## src/rtl/sine_frame_rx.sv

```systemverilog
// -----------------------------------------------------------------------------
// sine_frame_rx
//
// Module-side decoder for the two-byte sine-sample frame broadcast by the main
// FPGA over UART. It sits directly behind a uart_rx instance in the same clock
// domain.
//
// Frame layout:
//   byte 1 : sin_index[11:4]
//   byte 2 : {sin_index[3:0], uart_id[3:0]}
// The sin_index PIPE_CODE combined with id 4'hA is the pipe-mode command.
//
// Optional feature macro:
//   SINE_FRAME_ID_FILTER_EN - when defined, only frames whose id equals
//                             MODULE_ID update sin_index/frame_id. When it is
//                             undefined, every well-formed non-pipe frame is
//                             accepted and the consumer filters on frame_id.
//
// Ports:
//   clk          in   1  : clock, shared with the feeding uart_rx
//   reset        in   1  : asynchronous reset, active low
//   rx_data      in   8  : received byte
//   rx_done      in   1  : byte-complete strobe (pulse or level)
//   parity_error in   1  : parity flag, qualified by the rx_done rising edge
//   sin_index    out 12  : last accepted sample, held between frames
//   frame_id     out  4  : id field of the last accepted frame
//   frame_valid  out  1  : one-cycle pulse when a new sample/id is presented
//   pipe_req     out  1  : one-cycle pulse on the pipe-mode command
//   frame_error  out  1  : one-cycle pulse on parity error or inter-byte timeout
//   err_count    out  8  : saturating count of frame_error pulses
// -----------------------------------------------------------------------------
module sine_frame_rx #(
    parameter logic [3:0]  MODULE_ID      = 4'h1,
    parameter logic [11:0] PIPE_CODE      = 12'hFFF,
    parameter int unsigned TIMEOUT_CYCLES = 4800
) (
    input  logic        clk,
    input  logic        reset,
    input  logic [7:0]  rx_data,
    input  logic        rx_done,
    input  logic        parity_error,
    output logic [11:0] sin_index,
    output logic [3:0]  frame_id,
    output logic        frame_valid,
    output logic        pipe_req,
    output logic        frame_error,
    output logic [7:0]  err_count
);

`ifdef SINE_FRAME_ID_FILTER_EN
    localparam bit FILTER_EN = 1'b1;
`else
    localparam bit FILTER_EN = 1'b0;
`endif

    localparam logic [3:0] PIPE_ID = 4'hA;
    localparam int         CNT_W   = $clog2(TIMEOUT_CYCLES + 1);
    localparam logic [CNT_W-1:0] CNT_MAX = CNT_W'(TIMEOUT_CYCLES);

    typedef enum logic {
        WAIT_HI,
        WAIT_LO
    } state_t;

    // -------------------------------------------------------------------------
    // Byte strobe: registered rising-edge detect on rx_done. The byte and its
    // parity flag are captured alongside the strobe so the FSM sees a
    // consistent triple one cycle after the edge.
    // -------------------------------------------------------------------------
    logic       rx_done_q;
    logic       strobe;
    logic [7:0] byte_q;
    logic       byte_bad;

    // NOTE: every sequential block uses non-blocking (<=) assignments so all
    // registers update together from values sampled at the same clock edge.
    always_ff @(posedge clk or negedge reset) begin
        if (!reset) begin
            rx_done_q <= 1'b0;
            strobe    <= 1'b0;
            byte_q    <= 8'h00;
            byte_bad  <= 1'b0;
        end else begin
            rx_done_q <= rx_done;
            strobe    <= rx_done & ~rx_done_q;
            byte_q    <= rx_data;
            byte_bad  <= parity_error;
        end
    end

    // -------------------------------------------------------------------------
    // Frame FSM
    // -------------------------------------------------------------------------
    state_t           state, state_next;
    logic [7:0]       hi, hi_next;
    logic [CNT_W-1:0] cnt, cnt_next;
    logic [11:0]      sin_next;
    logic [3:0]       id_next;
    logic             valid_next;
    logic             pipe_next;
    logic             err_next;

    logic [11:0] cand_index;
    logic [3:0]  cand_id;
    logic        id_ok;
    logic        is_pipe;

    assign cand_index = {hi, byte_q[7:4]};
    assign cand_id    = byte_q[3:0];
    assign id_ok      = !FILTER_EN || (cand_id == MODULE_ID);
    assign is_pipe    = (cand_id == PIPE_ID) && (cand_index == PIPE_CODE);

    always_ff @(posedge clk or negedge reset) begin
        if (!reset) begin
            state       <= WAIT_HI;
            hi          <= 8'h00;
            cnt         <= '0;
            sin_index   <= 12'h000;
            frame_id    <= 4'h0;
            frame_valid <= 1'b0;
            pipe_req    <= 1'b0;
            frame_error <= 1'b0;
            err_count   <= 8'h00;
        end else begin
            state       <= state_next;
            hi          <= hi_next;
            cnt         <= cnt_next;
            sin_index   <= sin_next;
            frame_id    <= id_next;
            frame_valid <= valid_next;
            pipe_req    <= pipe_next;
            frame_error <= err_next;
            if (err_next && (err_count != 8'hFF)) begin
                err_count <= err_count + 8'h01;
            end
        end
    end

    // NOTE: every signal driven here gets a default first, so no path through
    // the case/if tree leaves it unassigned and no latch is inferred.
    always_comb begin
        state_next = state;
        hi_next    = hi;
        cnt_next   = cnt;
        sin_next   = sin_index;
        id_next    = frame_id;
        valid_next = 1'b0;
        pipe_next  = 1'b0;
        err_next   = 1'b0;

        case (state)
            WAIT_HI: begin
                if (strobe) begin
                    if (byte_bad) begin
                        err_next = 1'b1;
                    end else begin
                        hi_next    = byte_q;
                        cnt_next   = '0;
                        state_next = WAIT_LO;
                    end
                end
            end

            WAIT_LO: begin
                // A strobe wins over the timeout, including in the cycle the
                // counter has just reached its limit.
                if (strobe) begin
                    state_next = WAIT_HI;
                    if (byte_bad) begin
                        err_next = 1'b1;
                    end else if (is_pipe) begin
                        pipe_next = 1'b1;
                    end else if (id_ok) begin
                        sin_next   = cand_index;
                        id_next    = cand_id;
                        valid_next = 1'b1;
                    end
                end else if (cnt == CNT_MAX) begin
                    err_next   = 1'b1;
                    state_next = WAIT_HI;
                end else begin
                    cnt_next = cnt + 1'b1;
                end
            end
        endcase
    end

endmodule

```

## config.mk

```make
export PLATFORM = asap7
export DESIGN_NAME = sine_frame_rx
export DESIGN_NICKNAME = d
export VERILOG_FILES = /design/src/rtl/sine_frame_rx.sv
export SDC_FILE = /design/constraint.sdc
export NUM_CORES = 1
export LEC_CHECK = 0
export BUFFER_PORTS_ARGS = -buffer_cell BUFx3_ASAP7_75t_R
export CORE_UTILIZATION = 30
export CORNER = BC
export DETAILED_ROUTE_END_ITERATION = 10
export HOLD_SLACK_MARGIN = 15.0
export PLACE_DENSITY = 0.47
export SYNTH_ARGS = -nofsm -noshare
export SYNTH_HDL_FRONTEND = slang
export SYNTH_SLANG_ARGS = --single-unit
```

## constraint.sdc

```tcl
# times in ps, capacitances in fF
create_clock -name clk -period 240 [get_ports clk]
set_input_delay 12 -clock clk [delete_from_list [all_inputs] [get_ports clk]]
set_output_delay 12 -clock clk [all_outputs]
set_load 0.5 [all_outputs]
```

==> After elaboration in Yosys (flattened, before gate mapping) <==
Index checks and enable logic that the tools add are counted.
{ "op_classes": {"n_addsub": 2, "n_reduce_logical": 5, "muxes": 23, "bitwise": 5, "eq_ne": 8} }
{ "ops": {"columns": ["op", "n"], "rows": [
  ["13-bit two-way mux", 4],
  ["13-bit case mux with 2 select lines", 1],
  ["1-bit two-way mux", 16],
  ["13-bit by 1-bit adder with 13-bit output (second input constant)", 1],
  ["13-bit == test (second input constant)", 1],
  ["12-bit == test (second input constant)", 1],
  ["8-bit by 1-bit adder with 8-bit output (second input constant)", 1],
  ["2-bit != test (second input constant)", 4],
  ["8-bit != test (second input constant)", 1],
  ["4-bit AND reduction", 2],
  ["4-bit == test (second input constant)", 1],
  ["1-bit NOT", 4],
  ["1-bit case mux with 2 select lines", 2],
  ["3-bit AND reduction", 1],
  ["1-bit logical AND", 2],
  ["1-bit AND", 1]
]} }
{ "totals": {"input_bits": 12, "regBits": 60} }

==> Depth between registers and ports, before layout <==
Gate-level depths: netlist of the first run.
{ "logic_depth": {"word_depth": 6, "ltp_mapped": 7} }

==> Worst setup path before layout of the first run <==
Ideal clock, no wire load.
{ "synth_timing": {"path_type": "reg2reg", "startpoint": "reg cnt[4]", "endpoint": "reg err_count[6]", "n_path_buf": 1, "path_stages_with_launch": 7, "path_slack_ps": 27.6, "arrival_ps": 197.7, "period_less_slack_ps": 212.4, "cell_sequence": "DFFASRHQNx1 > AND4x1 > AND5x1 > AO32x1 > BUFx6f > AND4x1 > XNOR2x2"} }
{ "synth_via": {"elab_chain_cells": 5} }
{ "synth_rtl": {"columns": ["item", "line_no", "source"], "rows": [
  ["start: declaration", "96", "logic [CNT_W-1:0] cnt, cnt_next;"],
  ["start signal: assignment", "127", "cnt <= cnt_next;"],
  ["13-bit == test", "178", "end else if (cnt == CNT_MAX) begin"],
  ["1-bit two-way mux", "178", null],
  ["1-bit two-way mux", "167", "if (strobe) begin"],
  ["1-bit case mux with 2 select lines", "151", "case (state)"],
  ["named net err_next", "101", "logic err_next;"],
  ["1-bit logical AND", "133", "if (err_next && (err_count != 8'hFF)) begin"],
  ["end signal: assignment", "134", "err_count <= err_count + 8'h01;"],
  ["end: declaration", "47", "output logic [7:0] err_count"]
]} }
The timed path passes the listed nets, and every way through them passes these cells.
A chain may end at the register's enable or synchronous reset.

==> Worst setup path in the final report of the first run <==
{ "layout_timing": {"startpoint": "reg cnt[2]", "endpoint": "reg err_count[6]"} }
{ "layout_via": {"elab_chain_cells": 5} }
{ "layout_rtl": {"columns": ["item", "line_no"], "rows": [
  ["13-bit == test", "178"],
  ["1-bit two-way mux", "178"],
  ["1-bit two-way mux", "167"],
  ["1-bit case mux with 2 select lines", "151"],
  ["1-bit logical AND", "133"]
]} }
No other way between the ends.

==> results of run 1 <==
layout make-up:
cell class / count / area [um^2]
clock buffer: 12 / 1.44
clock inverter: 3 / 0.248
tie: 60 / 2.62
multi-input combinational: 139 / 14.7
fill: 691 / 76.8
tap: 84 / 2.45
timing repair buffer: 100 / 8.05
sequential: 60 / 22.7
inverter: 45 / 1.97
cell families (layout without fill, tap and decap cells):
group,after synthesis,after routing,share of synthesized area [%]
AND/OR/NAND/NOR,88,88,20.5
AO/OA/AOI/OAI,45,45,13.4
flip-flops,60,60,56.2
buffers and inverters,55,160,7.28
XOR/XNOR,6,6,2.42
other,1,60,0.108
registers in the layout, indices dropped and copies added, names as in the netlist:
register,flops
hi,8
byte_q,8
pipe_req,1
frame_id,4
strobe,1
sin_index,12
byte_bad,1
frame_error,1
rx_done_q,1
err_count,8
cnt,13
state,1
frame_valid,1
layer usage:
layer,vias up,GRT usage (%),wire (um)
M1,1096,-,-
M2,1496,12.5,320
M3,92,10.0,342
M4,30,2.06,46
M5,0,2.17,28
M6,0,0,0
M7,-,0,0
power breakdown:
| group | switching, W | internal (W) |
|---|---|---|
| clock network | 0.000138 | 0.000152 |
| logic | 0.000143 | 0.000197 |
| registers | 0.0000577 | 0.000433 |
worst max path at each step:
stage	slack, ps	start	to
2_1_floorplan	28	cnt[4]	err_count[6]
3_3_place_gp	19	cnt[3]	err_count[3]
3_5_place_dp	18	cnt[2]	err_count[6]
4_1_cts	14	cnt[2]	err_count[6]
5_1_grt	8	cnt[2]	err_count[3]
6_report	15	cnt[2]	err_count[6]
cells in the mapped netlist (all sizes together):
library cell / instances
AND2: 11
AND3: 14
AND4: 5
AND5: 2
AO21: 4
AO31: 3
AO32: 1
AOI21: 11
AOI211: 2
BUF: 10
DFFASRHQN: 60
INV: 45
NAND2: 21
NAND3: 1
NOR2: 8
OA21: 19
OA31: 1
OAI21: 4
OR2: 2
OR3: 10
OR4: 10
OR5: 4
TIEHI: 1
XNOR2: 6
worst max-delay path, cell delays in order, from the launching register on:
cell and delay [ps]:
DFFASRHQNx1 49, AND4x1 32, AND5x1 31, AO32x1 40, AND4x1 34, XNOR2x2 24
metrics by stage:
| stage | instance area [um^2] | cells | worst slack, ps | utilization [%] | hold WS [ps] |
|---|---|---|---|---|---|
| 3_3_place_gp | 48.8 | 436 | 19.4 | 37.2 | 12.2 |
| 6_report | 54.2 | 503 | 14.8 | 41.4 | 13.1 |
| 5_1_grt | 54.2 | 503 | 7.93 | 41.4 | 20.1 |
| 3_5_place_dp | 48.8 | 436 | 18.0 | 37.2 | 12.2 |
| 2_1_floorplan | 43.0 | 314 | 27.6 | - | -4.90 |
| 4_1_cts | 54.2 | 503 | 14.3 | 41.4 | 20.8 |
==> run summary, run 1 <==
In this run the critical register-to-register path is captured at err_count[6]. The fmax is around 4400 MHz. Hold repair after CTS inserted 52 buffers. The ratio of routed vias to standard cells is 5.40. The arrival time at the worst endpoint is between 200 and 300 ps. The mapped cell area came out at 40.4 um^2.

After synthesis the netlist holds a flip-flop and latch count of 60. The root buffer cell chosen for the clock tree is BUFx4. The clock insertion delay at the later pin of the skew report came out at 45 ps. The type of origin of the critical path is a register. 0 antenna diodes ended up in the layout. The number of design-rule violations left by the first detailed-router iteration came out at 31.

The floorplan step set the die width to 13.6 um. The quantity of gates resized following cts came out at 0. In this run the worst hold path is classified as primary input to async pin.

The largest total area in the synthesized netlist belongs to DFFASRHQNx1. The setup slack of the most critical reg-to-reg path is 15 ps. The design draws 0.00112 W. The flow ran to the end, and the final reports show no timing, DRC or antenna violations.

At the end of the flow, the number of nets in the layout was around 430. The first-pass GRT wire length came out at 1250 um. Each instance of the synthesized netlist takes up on average approximately 0.16 um^2. The leftover overflow at the end of global routing is 0. The number of maximum-capacitance constraint violations is 0.

After clock tree synthesis, the setup repair step added 0 buffers. The clock transition at the registers of the reported paths is roughly 15 ps. The floorplan core area came out at 131 um^2. For this run, the number of Yosys warnings is 1. The final HPWL from detailed placement came out at 522 um. The maximum vdd ir drop came out at 5.66 mV.

The worst setup path is captured at a register. The top cell type by area accounts for 56.2% of the synthesized area. For this design the static power due to leakage is between 20 and 30 nW. The worst slew margin relative to its limit is 29.4%. Compared with the post-synthesis result, the final layout area differs by 34.1%.

The die outline height is 13.6 um. The post-route minimum period is approximately 230 ps. The via count of the first global-routing pass was 2683.

After detailed routing, the total wire length is 738 um. The maximum number of buffers from clock root to sink is 2. The critical-path maximum fanout is 9.

The reg-to-reg critical path startpoint is cnt[2]. Setup repair after global routing left no endpoint under its margin. Global routing consumed, over all layers together, 5.41% of the routing resources. The die area came out at 185 um^2. The clock drives 60 sinks. The routability congestion estimate from global placement came out at 0.515. The sequential cell area fraction in the yosys report came out at 56.2%. The number of different library cells in the post-synthesis netlist is 32.

The number of cells produced by synthesis is between 200 and 300. The total number of placement rows came out at 42. For the worst flop-to-flop path, the logic depth is 5. The final hold violation count came to 0.

The slew of the pin with the lowest slew margin is ~230 ps. The critical path data required time is 272 ps. The critical path class is register to register. CTS built an H-tree with a depth of 3. The setup clock skew after layout came out at 2.84 ps.

The total negative slack came out at 0 ps. The antenna violation net count after detailed routing is 0. In the post-synthesis netlist, the biggest area contributors are DFFASRHQNx1 (56%), INVx1 (4.9%), OA21x2 (4.8%). The fraction of the cycle the final worst path needs came out at between 90% and 100%. Before antenna repair, the detailed router went through 2 iterations. The detailed-route wire length per cell is 1.47 um.

Of the cells placed in the final design, the portion with a size suffix greater than 1 is 38.7%. Input and output buffers added on the ports amount to 38. The top cell types in the final layout, fill and taps aside, are DFFASRHQNx1 (60), TIEHIx1 (60), BUFx2 (52). The residual DRC count came out at 0. The effective utilization at floorplan came out at a little over 30%. The power density over the cells came out at 20700 mW/mm^2. Entering global routing, the biggest net connects 61 pins. Setup violations remaining at the end of the flow were counted as 0. During I/O placement, the number of pins put on the boundary was 39.

The number of max-slew violations in the final report is 0. The TritonCTS clock tree is done. The vias after detailed routing is about 2700. The TritonCTS buffer count is 9.
No activity file was read; power rests on OpenSTA's default activity.
==> run 2, diff against run 1 <==
clock period = 226 ps   (was 240 ps; I/O delays follow)
==> run summary, run 2 (synthesized netlist as in run 1, its figures left out) <==
The die area was 185 um^2 (unchanged). The number of max-slew violations in the final report is 0 (unchanged). The total power is 0.00125 W (was 0.00112 W).

The setup-violating endpoint count in the final report came out at 0 (unchanged). The arrival time at the worst endpoint came out at 253 ps (was 257 ps). Result of the run: finished, final reports clean (unchanged).

The detailed-route wire length per cell is 1.47 um (about the same). The length of the first detailed-routing pass in iterations is 3 (was 2). The power density over the cells is 22900 mW/mm^2 (was 20700 mW/mm^2). The number of maximum-capacitance constraint violations came out at 0 (unchanged).

The via count of the first global-routing pass came out at 2603 (was 2683). The standby leakage power is 25.9 nW (was 25.8 nW). The final hold violation count is 0 (unchanged). The element type at the critical path end is a register (unchanged). The I/O pin total came to 39 (unchanged).

The most numerous cell on the critical path is AND4x1 (unchanged). The worst hold path terminates at byte_q[6]. The overall global routing resource usage came to 5.33% (was 5.41%). The effective utilization at floorplan is 30.9% (unchanged).

The largest stage delay on the critical path came out at 52 ps (was 49 ps). The number of design-rule violations left by the first detailed-router iteration came out at 44 (was 31). The residual DRC count was 0 (unchanged).

The startpoint identified for the worst hold timing path is rx_data[6]. Commonest cells after routing, fill and taps aside: DFFASRHQNx1 (60), TIEHIx1 (60), BUFx2 (52) (unchanged). The worst slack at placement is -2.45 ps (was 18.0 ps). The level count of the clock H-tree was 3 (unchanged). The M3 routing resource usage after global routing is 9.55% (was 10.0%). The die outline height came out at 13.6 um (unchanged). The fmax is 4550 MHz (was 4440 MHz).

The first-pass GRT wire length came out at 1230 um (was 1250 um). The TritonCTS clock tree is done (unchanged). The number of antenna cells inserted came out at 0 (unchanged).

The routed wire length is 737 um (was 738 um). The maximum number of buffers from clock root to sink came to 2 (unchanged). The total number of placement rows is 42 (unchanged). The pin count of the biggest net entering global routing is 61 (unchanged). The critical path data required time came to 259 ps (was 272 ps). The post-route minimum period is 220 ps (was 225 ps). The antenna violation net count after detailed routing was 0 (unchanged). The worst slew margin relative to its limit came to 40.0% (was 29.4%). The leftover overflow at the end of global routing came out at 0 (unchanged).

Cell Chain, Critical Path: AND4x1, AND5x1, AO32x2, AND4x1, XNOR2x2 (was AND4x1, AND5x1, AO32x1, AND4x1, XNOR2x2). The kind of cell with the highest combined delay on the critical path is simple AND/OR/NAND/NOR gates (unchanged). The critical-path maximum fanout came out at 9 (unchanged). The number of clock sinks seen by CTS is 60 (unchanged). The horizontal die dimension came to 13.6 um (unchanged).

The clock insertion delay at the later pin of the skew report came out at 46 ps (was 45 ps). The global-route layer with the greatest usage is M2 (unchanged). The root buffer cell is BUFx4 (unchanged). The setup slack of the critical path after layout is 6.42 ps (was 14.8 ps). The area added between synthesis and finish came out at 34.5% (was 34.1%). The M2 demand-to-capacity share in global routing is 12.2% (was 12.5%).

The reg-to-reg critical path startpoint is cnt[1] (was cnt[2]). The library cell contributing the largest single delay on the critical path is DFFASRHQNx1 (unchanged). The number of fill cells is 676 (was 691). The type of origin of the critical path is a register (unchanged). RSZ-0062 raised after global routing: no (unchanged).

The critical path class is register to register (unchanged). The routability congestion estimate from global placement is 0.511 (was 0.515). The vias after detailed routing came out at 2723 (was 2714).

The flip-flop count of the largest register, all copies and words added was 13 (unchanged). The fraction of the cycle the final worst path needs came out at 97.2% (was 93.8%). The worst hold path passes through 6 cells. The slew of the pin with the lowest slew margin was 192 ps (was 226 ps). The ratio of routed vias to standard cells came out at 5.44 (was 5.40).

The cell depth of the worst flop-to-flop path came out at 5 (unchanged). The TritonCTS buffer count came to 9 (unchanged). The setup clock skew after layout is 3.05 ps (was 2.84 ps). The final net count was 424 (was 427). The endpoint of the worst register-to-register path is err_count[3] (was err_count[6]). Largest registers: cnt (13), sin_index (12) (unchanged). The sum of buffers and inverters on the critical path came out at 0 (unchanged). The setup slack of the most critical reg-to-reg path is 6 ps (was 15 ps). The fraction of final layout cells with drive strength greater than 1 came to 38.6% (was 38.7%). The most flop-heavy register is cnt (unchanged).

The clock transition at the registers of the reported paths is 17 ps (was 15 ps). The M4 usage was 2.03% (was 2.06%). The final HPWL from detailed placement came out at 504 um (was 522 um). The floorplan core area came out at 131 um^2 (unchanged). The tightest hold margin is 21.2 ps (was 13.1 ps). The maximum vdd ir drop came to 5.99 mV (was 5.66 mV). The count of port buffers added during placement was 38 (unchanged). The worst min-delay path class was primary input to register (was primary input to async pin).
[run 2: layout make-up]
type                       count  area (um^2)  share of cell area (%)
sequential                    60         22.7                    41.8
multi-input combinational    139         14.7                    27.1
clock buffer                  13         1.79                    3.30
tap                           84         2.45                    4.50
timing repair buffer          97         7.79                    14.3
inverter                      45         1.97                    3.62
tie                           60         2.62                    4.83
clock inverter                 3        0.292                   0.536
[run 2: worst max-delay path by stage]
stage	end	start	cells past startpoint	slack (ps)
floorplan	err_count[6]	cnt[4]	6	14
global placement	err_count[3]	cnt[1]	5	0.2
detailed placement	err_count[3]	cnt[1]	5	-2
CTS	err_count[3]	cnt[1]	5	6
global route	err_count[6]	cnt[1]	5	0.3
finish	err_count[3]	cnt[1]	5	6
[run 2: routing by layer]
metal  part of all wire (%)  wire (um)
M5                      4.6         34
M2                       43        320
M4                      5.7         42
M3                       46        340
M6                        0          0
M7                        0          0
[run 2: worst register-to-register path, stage delays in order, from the launching register on]
cell and delay, ps:
DFFASRHQNx1 52, AND4x1 34, AND5x1 31, AO32x2 33, AND4x1 34, XNOR2x2 23
[run 2: what timing repair did]
action,CTS,global route
endpoints found under the hold margin,71,0
gates resized for setup,1,0
endpoints found under the setup margin,2,0
setup buffers,0,0
hold buffers,52,0
[run 2: per-stage QoR]
step	TNS, ps	instances	instance area (um^2)	util, %
3_3_place_gp	0	433	48.5	37.0
4_1_cts	0	501	54.4	41.5
5_1_grt	0	501	54.4	41.5
2_1_floorplan	0	314	43.0	-
6_report	0	501	54.4	41.5
3_5_place_dp	-4.86	433	48.5	37.0
[run 2: power breakdown]
| part | switching, W | internal [W] |
|---|---|---|
| Sequential | 0.0000639 | 0.000460 |
| Clock | 0.000159 | 0.000213 |
| Combinational | 0.000147 | 0.000205 |
==> run 3, diff against run 2 <==
CELL_PAD_IN_SITES_DETAIL_PLACEMENT = 1   (was unset)
CELL_PAD_IN_SITES_GLOBAL_PLACEMENT = 1   (was unset)
PLACE_DENSITY = 0.54   (was 0.47)
==> run summary, run 3 (synthesized netlist as in run 1, its figures left out) <==
The routability congestion estimate from global placement is 0.514 (was 0.511). The effective utilization at floorplan came out at 30.9% (unchanged). The horizontal die dimension was 13.6 um (unchanged). The endpoint of the worst register-to-register path was err_count[6] (was err_count[3]). The arrival time at the worst endpoint came out at 250 ps (was 253 ps).

The fmax is 4580 MHz (was 4550 MHz). The cell depth of the worst flop-to-flop path came out at 5 (unchanged). The sum of buffers and inverters on the critical path came out at 0 (unchanged). The critical path class is register to register (unchanged). The maximum number of buffers from clock root to sink is 2 (unchanged). The pin count of the biggest net entering global routing came out at 61 (unchanged). The final hold violation count came to 0 (unchanged). The detailed-routed wire length on M4 was 49 um (was 42 um).

The fraction of the cycle the final worst path needs is 96.7% (was 97.2%). The antenna violation net count after detailed routing is 0 (unchanged). The type of origin of the critical path is a register (unchanged). The TritonCTS buffer count is 9 (unchanged).

The routed wire length came to 790 um (was 737 um). Result of the run: finished, final reports clean (unchanged). The post-route minimum period came out at 219 ps (was 220 ps). The wire length on M3 came to 352 um (was 340 um). The final net count is 426 (was 424).

The overall global routing resource usage is 5.73% (was 5.33%). The root buffer cell is BUFx4 (unchanged). The reg-to-reg critical path startpoint is cnt[2] (was cnt[1]).

The total number of placement rows is 42 (unchanged). The most numerous cell on the critical path is AND4x1 (unchanged). The total negative slack came out at 0 ps (unchanged). The number of max-slew violations in the final report is 0 (unchanged). The library cell contributing the largest single delay on the critical path is DFFASRHQNx1 (unchanged).

The element type at the critical path end is a register (unchanged). The cell count of the worst hold path is 6 (unchanged). The worst min-delay path class is primary input to register (unchanged). The count of port buffers added during placement came out at 38 (unchanged).

The worst hold path startpoint was rx_data[2] (was rx_data[6]). The sum of routed wire segments on M2 is 352 um (was 320 um). The clock insertion delay at the later pin of the skew report came to 46 ps (about the same). The number of design-rule violations left by the first detailed-router iteration came to 47 (was 44). The fraction of final layout cells with drive strength greater than 1 is 38.5% (was 38.6%).

The via count of the first global-routing pass came out at 2720 (was 2603). The level count of the clock H-tree is 3 (unchanged). The area of combinational cells with multiple inputs was 14.7 um^2 (about the same).

Largest registers: cnt (13), sin_index (12) (unchanged). The final HPWL from detailed placement came out at 557 um (was 504 um). The number of fill cells came out at 854 (was 676). The length of the first detailed-routing pass in iterations is 4 (was 3). The setup-violating endpoint count in the final report came out at 0 (unchanged). The total power is 0.00123 W (was 0.00125 W). Commonest cells after routing, fill and taps aside: DFFASRHQNx1 (60), TIEHIx1 (60), BUFx2 (53) (was DFFASRHQNx1 (60), TIEHIx1 (60), BUFx2 (52)). The TritonCTS clock tree is done (unchanged). The floorplan core area is 131 um^2 (unchanged). The detailed-route wire length per cell came to 1.57 um (was 1.47 um).

The number of antenna cells inserted came out at 0 (unchanged). The clock transition at the registers of the reported paths is 16 ps (was 17 ps). The area added between synthesis and finish is 34.3% (was 34.5%).

The die outline height came out at 13.6 um (unchanged). The setup slack of the most critical reg-to-reg path came out at 7 ps (was 6 ps). The capture endpoint of the worst hold path is byte_q[2] (was byte_q[6]). The number of maximum-capacitance constraint violations is 0 (unchanged). The standby leakage power is 25.8 nW (was 25.9 nW). The sequential standard cell area is 22.7 um^2 (unchanged). The post-CTS repair timing setup buffer count is 0 (unchanged). The residual DRC count is 0 (unchanged). The maximum vdd ir drop came to 5.96 mV (was 5.99 mV). The ratio of routed vias to standard cells is 5.53 (was 5.44). The kind of cell with the highest combined delay on the critical path is simple AND/OR/NAND/NOR gates (unchanged).

The first-pass GRT wire length is 1310 um (was 1230 um). The largest stage delay on the critical path was 48 ps (was 52 ps). The leftover overflow at the end of global routing is 0 (unchanged). The vias after detailed routing is 2777 (was 2723).

Cell Chain, Critical Path: AND4x1, AND5x1, AO32x1, AND4x1, XNOR2x2 (was AND4x1, AND5x1, AO32x2, AND4x1, XNOR2x2). The critical path data required time came out at 258 ps (was 259 ps). The worst slew margin relative to its limit is 37.9% (was 40.0%). The die area is 185 um^2 (unchanged). RSZ-0062 raised after global routing: no (unchanged). The power density over the cells is 22600 mW/mm^2 (was 22900 mW/mm^2). The number of clock sinks seen by CTS is 60 (unchanged).

The slew of the pin with the lowest slew margin is 199 ps (was 192 ps). The flip-flop count of the largest register, all copies and words added came out at 13 (unchanged). The critical-path maximum fanout was 7 (was 9). The I/O pin total is 39 (unchanged). The setup clock skew after layout came out at 2.99 ps (was 3.05 ps). The most flop-heavy register is cnt (unchanged).
==> run 3: metal layers <==
metal | part of all wire [%] | track usage (%)
M2 | 45 | 13.2
M3 | 45 | 10.5
M4 | 6.2 | 2.06
M5 | 4.3 | 2.67
M6 | 0 | 0
M7 | 0 | 0
==> run 3: how the worst max path moves through the flow <==
stage / endpoint / slack (ps) / cells past startpoint / start
finish: err_count[6] / 7 / 5 / cnt[2]
global placement: err_count[3] / 14 / 5 / cnt[3]
detailed placement: err_count[3] / 9 / 5 / cnt[2]
floorplan: err_count[6] / 14 / 6 / cnt[4]
global route: err_count[6] / 2 / 5 / cnt[2]
CTS: err_count[6] / 7 / 5 / cnt[2]
==> run 3: area by class of cell <==
cell class | instances | share of cell area [%]
clock inverters | 2 | 0.322
repair buffers | 99 | 14.7
flip-flops and latches | 60 | 41.9
clock buffers | 13 | 3.11
well taps | 84 | 4.51
inverters | 45 | 3.62
tie cells | 60 | 4.83
multi-input cells | 139 | 27.1
==> run 3: where the power goes <==
part           internal (W)  total [W]  switching, W
combinational      0.000210   0.000360      0.000150
sequential         0.000460   0.000524     0.0000642
clock              0.000194   0.000342      0.000147
==> run 3: worst register-to-register path, delay by kind of cell (launching register included) <==
kind / cells / stage delay, ps
flip-flops: 1 / 48
XOR/XNOR: 1 / 23
AO/OA/AOI/OAI: 1 / 35
AND/OR/NAND/NOR: 3 / 99
==> run 3: timing repair <==
item | CTS | global route
hold buffers | 52 | 0
endpoints found under the hold margin | 71 | 0
resized for setup | 0 | 0
==> run 3: metrics by stage <==
step / cells / utilization (%) / setup slack [ps] / cell area [um^2] / hold slack (ps)
after floorplan: 314 / - / 13.6 / 43.0 / -5.60
after global placement: 435 / 37.1 / 13.7 / 48.7 / 11.6
after detailed placement: 435 / 37.1 / 9.38 / 48.7 / 11.6
after CTS: 502 / 41.5 / 6.89 / 54.3 / 19.2
after global routing: 502 / 41.5 / 1.51 / 54.3 / 19.5
final: 502 / 41.5 / 7.43 / 54.3 / 21.8
